==> src/rtl/eth_tx_mii.sv <==
// MII (4-bit) Ethernet transmitter: pops payload bytes from the TX FIFO and sends
// preamble, SFD, payload, zero pad, CRC-32 FCS and the inter-frame gap.
module eth_tx_mii #(
    parameter int LEN_W       = 11,
    parameter int MIN_LEN     = 60,
    parameter int PRE_BYTES   = 7,
    parameter int IFG_NIBBLES = 24
) (
    input  logic             clk,
    input  logic             rst,
    input  logic             i_start,
    input  logic [LEN_W-1:0] i_len,
    input  logic             i_fifo_empty,
    output logic             o_fifo_rd,
    input  logic [7:0]       i_fifo_data,
    output logic [3:0]       o_mii_txd,
    output logic             o_mii_txen,
    output logic             o_busy,
    output logic             o_done,
    output logic             o_underrun
);

    localparam int TW = 16;

    typedef enum logic [2:0] {
        IDLE,
        PRE,
        SFD,
        DATA,
        PAD,
        FCS,
        IFG
    } state_t;

    state_t           state;
    logic [LEN_W-1:0] len_q;
    logic [LEN_W-1:0] cnt;
    logic [TW-1:0]    tick;
    logic             nib;
    logic [7:0]       byte_q;
    logic [31:0]      crc;
    logic             pop_slot;

    logic [LEN_W:0]   cnt_x;
    logic [LEN_W:0]   len_x;
    logic             more_data;
    logic             more_pad;
    logic             next_more;

    function automatic logic [31:0] crc8(input logic [31:0] c, input logic [7:0] d);
        logic [31:0] r;
        r = c ^ {24'h0, d};
        for (int unsigned i = 0; i < 8; i++)
            r = r[0] ? ({1'b0, r[31:1]} ^ 32'hEDB88320) : {1'b0, r[31:1]};
        return r;
    endfunction

    // cnt holds the number of bytes already loaded into byte_q
    always_comb begin
        cnt_x     = {1'b0, cnt};
        len_x     = {1'b0, len_q};
        more_data = cnt_x < len_x;
        more_pad  = cnt_x < (LEN_W+1)'(MIN_LEN);
        next_more = (cnt_x + (LEN_W+1)'(1)) < len_x;
    end

    // A pop is only issued when the FIFO has data; an empty FIFO in a pop slot aborts.
    assign o_fifo_rd = pop_slot & ~i_fifo_empty;

    always_ff @(posedge clk) begin
        if (rst) begin
            state      <= IDLE;
            len_q      <= '0;
            cnt        <= '0;
            tick       <= '0;
            nib        <= 1'b0;
            byte_q     <= '0;
            crc        <= '1;
            pop_slot   <= 1'b0;
            o_mii_txd  <= '0;
            o_mii_txen <= 1'b0;
            o_busy     <= 1'b0;
            o_done     <= 1'b0;
            o_underrun <= 1'b0;
        end else begin
            o_done     <= 1'b0;
            o_underrun <= 1'b0;
            if (pop_slot && i_fifo_empty) begin
                state      <= IFG;
                tick       <= '0;
                pop_slot   <= 1'b0;
                o_mii_txd  <= '0;
                o_mii_txen <= 1'b0;
                o_underrun <= 1'b1;
            end else begin
                case (state)
                    IDLE: begin
                        if (i_start) begin
                            state      <= PRE;
                            len_q      <= i_len;
                            cnt        <= '0;
                            tick       <= '0;
                            nib        <= 1'b0;
                            crc        <= '1;
                            pop_slot   <= 1'b0;
                            o_mii_txd  <= 4'h5;
                            o_mii_txen <= 1'b1;
                            o_busy     <= 1'b1;
                        end
                    end
                    PRE: begin
                        o_mii_txd <= 4'h5;
                        if (tick == TW'(2*PRE_BYTES-1)) begin
                            state    <= SFD;
                            nib      <= 1'b0;
                            pop_slot <= (len_q != '0);
                        end else begin
                            tick <= tick + TW'(1);
                        end
                    end
                    SFD, DATA, PAD: begin
                        if (!nib) begin
                            o_mii_txd <= (state == SFD) ? 4'hD : byte_q[7:4];
                            nib       <= 1'b1;
                            pop_slot  <= 1'b0;
                        end else begin
                            nib <= 1'b0;
                            if (more_data) begin
                                state     <= DATA;
                                byte_q    <= i_fifo_data;
                                o_mii_txd <= i_fifo_data[3:0];
                                crc       <= crc8(crc, i_fifo_data);
                                cnt       <= cnt + LEN_W'(1);
                                pop_slot  <= next_more;
                            end else if (more_pad) begin
                                state     <= PAD;
                                byte_q    <= '0;
                                o_mii_txd <= '0;
                                crc       <= crc8(crc, 8'h00);
                                cnt       <= cnt + LEN_W'(1);
                            end else begin
                                state     <= FCS;
                                tick      <= '0;
                                o_mii_txd <= ~crc[3:0];
                                crc       <= {4'h0, crc[31:4]};
                            end
                        end
                    end
                    FCS: begin
                        if (tick == TW'(7)) begin
                            state      <= IFG;
                            tick       <= '0;
                            o_mii_txd  <= '0;
                            o_mii_txen <= 1'b0;
                            o_done     <= 1'b1;
                        end else begin
                            tick      <= tick + TW'(1);
                            o_mii_txd <= ~crc[3:0];
                            crc       <= {4'h0, crc[31:4]};
                        end
                    end
                    IFG: begin
                        if (tick == TW'(IFG_NIBBLES-1)) begin
                            state  <= IDLE;
                            o_busy <= 1'b0;
                        end else begin
                            tick <= tick + TW'(1);
                        end
                    end
                    default: state <= IDLE;
                endcase
            end
        end
    end

endmodule

==> config.mk <==
export PLATFORM = asap7
export DESIGN_NAME = eth_tx_mii
export DESIGN_NICKNAME = d
export VERILOG_FILES = /design/src/rtl/eth_tx_mii.sv
export SDC_FILE = /design/constraint.sdc
export NUM_CORES = 1
export LEC_CHECK = 0
export CORE_MARGIN = 1
export CORE_UTILIZATION = 58
export CORNER = BC
export DETAILED_ROUTE_END_ITERATION = 8
export DONT_BUFFER_PORTS = 1
export PLACE_DENSITY = 0.8
export SETUP_SLACK_MARGIN = 40.0
export SYNTH_ARGS = -nofsm -noshare
export SYNTH_HDL_FRONTEND = slang
export SYNTH_SLANG_ARGS = --single-unit
==> constraint.sdc <==
# times in ps, capacitances in fF
create_clock -name clk -period 305 [get_ports clk]
set_input_delay 15.25 -clock clk [delete_from_list [all_inputs] [get_ports clk]]
set_output_delay 15.25 -clock clk [all_outputs]
set_load 10 [all_outputs]
==> run_results.csv <==
group,metric,value,unit
run,cap_violations,0,
global_routing,grt_use_total,0.131,
power_and_ir_drop,cell_internal_pwr,2.85,mW
critical_path,worst-path-max-fanout,5,
final_layout,layout-area-overhead-vs-synth,12.6,%
die,die_outline_width,15.4,um
route,totalWireLength,2500,um
logic_synthesis,synth_ff_type,"DFFHQNx1_ASAP7_75t_R",
timing,slew_at_the_pin_closest_to_its_max_slew_limit,120,ps
logic_synthesis,synthArstFlopShare,0,
global_routing,number_of_global_route_vias_before_repair,7336,
timing,hold_viol,0,
final_layout,antennaDiodeCount,0,
timing,finalSetupTns,0,ps
timing,finalMaxSlewViolations,0,
clocking,clk_path_buf_depth,2,
place,portBuffers,0,
critical_path,arrival,328,ps
global_routing,gr-total-overflow,0,
die,ios,32,
critical_path,reg2regPathDepth,10,
die,floorplan.core_area,176,um2
critical_path,crit_path_end_kind,"flip-flop",
timing,slew_headroom,0.625,
power_and_ir_drop,power.switching_fraction,0.389,
route,mean_routed_wirelength_per_cell,2.49,um
critical_path,cp_cell_sequence,"BUFx3 -> XOR2x1 -> AO221x1 -> AO221x1 -> AND3x2 -> OA211x2 -> OR4x2 -> OR5x1 -> XOR2x2 -> AND2x2",
logic_synthesis,synth.net_count,838,
logic_synthesis,syn_area_per_cell,0.127,um2
critical_path,path_class,"flip-flop to flip-flop",
place,detailedPlacementHpwl,1720,um
power_and_ir_drop,share_seq_of_total_power,0.166,
critical_path,worstSetupEndpoint,"tick[6]",
timing,clock_period_minus_final_worst_setup_slack,283,ps
clocking,clock_tree.root_cell,"BUFx4_ASAP7_75t_R",
die,die_h,15.4,um
timing,unrepaired_setup_endpoints_after_global_routing,"yes",
final_layout,layout.cells.most_common,"XNOR2x2_ASAP7_75t_R",
die,start_util,0.588,
logic_synthesis,yosys_register_bits,87,
route,drt_drc_violations_left,0,
logic_synthesis,syn-instance-count,815,
die,placement_rows,49,
clocking,cts_buffers,9,
critical_path,category_of_cells_accounting_for_the_largest_share_of_critical_path_delay,"simple AND/OR/NAND/NOR gates",
clocking,clock_tree.htree_level_count,3,
critical_path,critical_path.max_stage_delay,41,ps
timing,whs,1.65,ps
critical_path,regToRegSetupSlack,22,ps
timing,skew,4.87,ps
power_and_ir_drop,power.total,4.67,mW
power_and_ir_drop,power.share.combinational,0.767,
clocking,worstSkewPairLatency,52,ps
timing,final_min_period_over_clock_period,0.928,
outcome,outcome,"completed",
logic_synthesis,synth_cell_type_count,38,
critical_path,sum_of_buffers_and_inverters_on_the_critical_path,1,
critical_path,start_kind,"flip-flop",
logic_synthesis,synth_area,104,um2
logic_synthesis,synth_sequential_area_ratio,0.245,
timing,report.final.setup_viol,0,
route,vias,8174,
power_and_ir_drop,power_share_of_the_clock_group,0.067,
critical_path,critical-path-top-cell-by-count,"AO221x1_ASAP7_75t_R",
final_layout,post_route_cell_area,117,um2
power_and_ir_drop,peakVddDrop,14300,uV
clocking,tritoncts,"built",
final_layout,layout.cells.most_common_list,"XNOR2x2_ASAP7_75t_R (102), DFFHQNx1_ASAP7_75t_R (83), AO21x1_ASAP7_75t_R (71)",
clocking,cts.sink_count,87,
global_routing,grt_start_max_net_pins,31,
critical_path,cp_data_required_time,349,ps
critical_path,cp_slowest_cell,"DFFHQNx1_ASAP7_75t_R",
route,wl_m2,840,um
power_and_ir_drop,power.leakage,83.7,nW
logic_synthesis,synth-warning-count,1,
final_layout,fin_nets,924,
route,detailroute.wirelength.m4,371,um
route,first_iter_violations,266,
power_and_ir_drop,net-switching-power,1.81,mW
critical_path,r2r_start,"cnt[4]",
place,global_placer_s_final_weighted_congestion,0.620,
power_and_ir_drop,power.density_cell_area,40000,mW/mm2
critical_path,cp-startpoint,"cnt[4]",
global_routing,grt_first_pass_wirelength,3830,um
route,detailed_routing_iteration_count_for_the_pre_antenna_repair_pass,4,
timing,timing.fmax,3530,MHz
route,avgViaCountPerCell,8.14,
final_layout,final_layout_size_suffix_gt1_frac,0.478,
hold_path,worstHoldPathType,"primary input to flip-flop",
die,design.die.area,236,um2
critical_path,rr_endpoint,"tick[6]",
route,antenna_left,0,
place,placed_cell_area,106,um2
clocking,clkSlewWorstSetupHoldPaths,22,ps
critical_path,timing.critical_path.depth,10,
route,m3WireLength,1220,um
[cell type report]
type | count | area, um2
clock buffers | 11 | 1.47
clock inverters | 5 | 1.14
fillers | 815 | 59.7
inverters | 61 | 2.73
multi-input cells | 618 | 72.6
flip-flops and latches | 87 | 25.4
well taps | 98 | 2.86
repair buffers | 124 | 10.6
[sequential cells by signal, indices dropped and copies added, names as in the netlist, 3 cells and up]
name	cells
state	3
crc	32
tick	16
len_q	11
o_mii_txd	4
cnt	11
byte_q	4
[metrics by stage]
stage          std cells  setup WS [ps]   util
3_5_place_dp         904           7.87  0.603
5_1_grt             1004           17.3  0.662
6_report            1004           21.8  0.662
3_3_place_gp         904           12.8  0.603
4_1_cts              991           26.8  0.652
2_1_floorplan        815           17.5      -
[metal layers]
metal / part of all wire / track usage
M5: 0.025 / 0.0285
M3: 0.49 / 0.265
M6: 0.00040 / 0
M7: 0 / 0
M4: 0.15 / 0.0361
M2: 0.34 / 0.304
[kinds of logic after synthesis]
kind of cell | share of synthesized area
simple gates | 0.195
xor+xnor | 0.221
buf+inv | 0.0659
fa+ha+maj | 0.00759
flops | 0.245
compound gates | 0.265
[power by group through the flow]
| stage | Sequential [mW] | Combinational (mW) | Clock (mW) |
|---|---|---|---|
| 5_1_grt | 0.779 | 3.67 | 0.328 |
| 3_3_place_gp | 0.787 | 3.27 | 0 |
| 3_5_place_dp | 0.789 | 3.30 | 0 |
| 2_1_floorplan | 0.743 | 3.09 | 0 |
| 4_1_cts | 0.771 | 3.46 | 0.315 |
| 6_report | 0.773 | 3.58 | 0.314 |
[tightest hold or removal path: stages]
cell,delay (ps)
XOR2x2_ASAP7_75t_R,15
XNOR2x2_ASAP7_75t_R,18
AOI211x1_ASAP7_75t_R,10
AOI21x1_ASAP7_75t_R,6
[cells in the mapped netlist, drive strengths merged, types with 30 or more instances]
cell type    n  share of area
OA21        30          0.030
DFFHQN      87           0.24
AND3        37          0.031
OA211       34          0.038
XNOR2      102           0.16
AND2        35          0.030
XOR2        41          0.064
AO21        73          0.062
BUF         52          0.040
INV         61          0.026
AO221       34          0.048
NAND2       61          0.051
[worst min path at each step]
stage,cells after the start,slack (ps),startpoint,endpoint
after global routing,4,0.7,i_fifo_data[6],crc[8]
after CTS,4,0.3,i_fifo_data[6],crc[8]
after global placement,1,15,rst,cnt[6]
final,4,2,i_fifo_data[6],crc[8]
after floorplan,1,15,i_fifo_empty,o_underrun
after detailed placement,1,16,rst,cnt[6]
[timing repair]
action                                  in CTS  in global routing
hold buffers                                49                  1
pin swaps                                    7                 29
hold endpoints to repair                    52                  1
endpoints found under the setup margin      64                 63
gates cloned                                 4                  1
resized for setup                           12                 16
setup buffers                               18                 11
No activity file was read; power rests on OpenSTA's default activity.
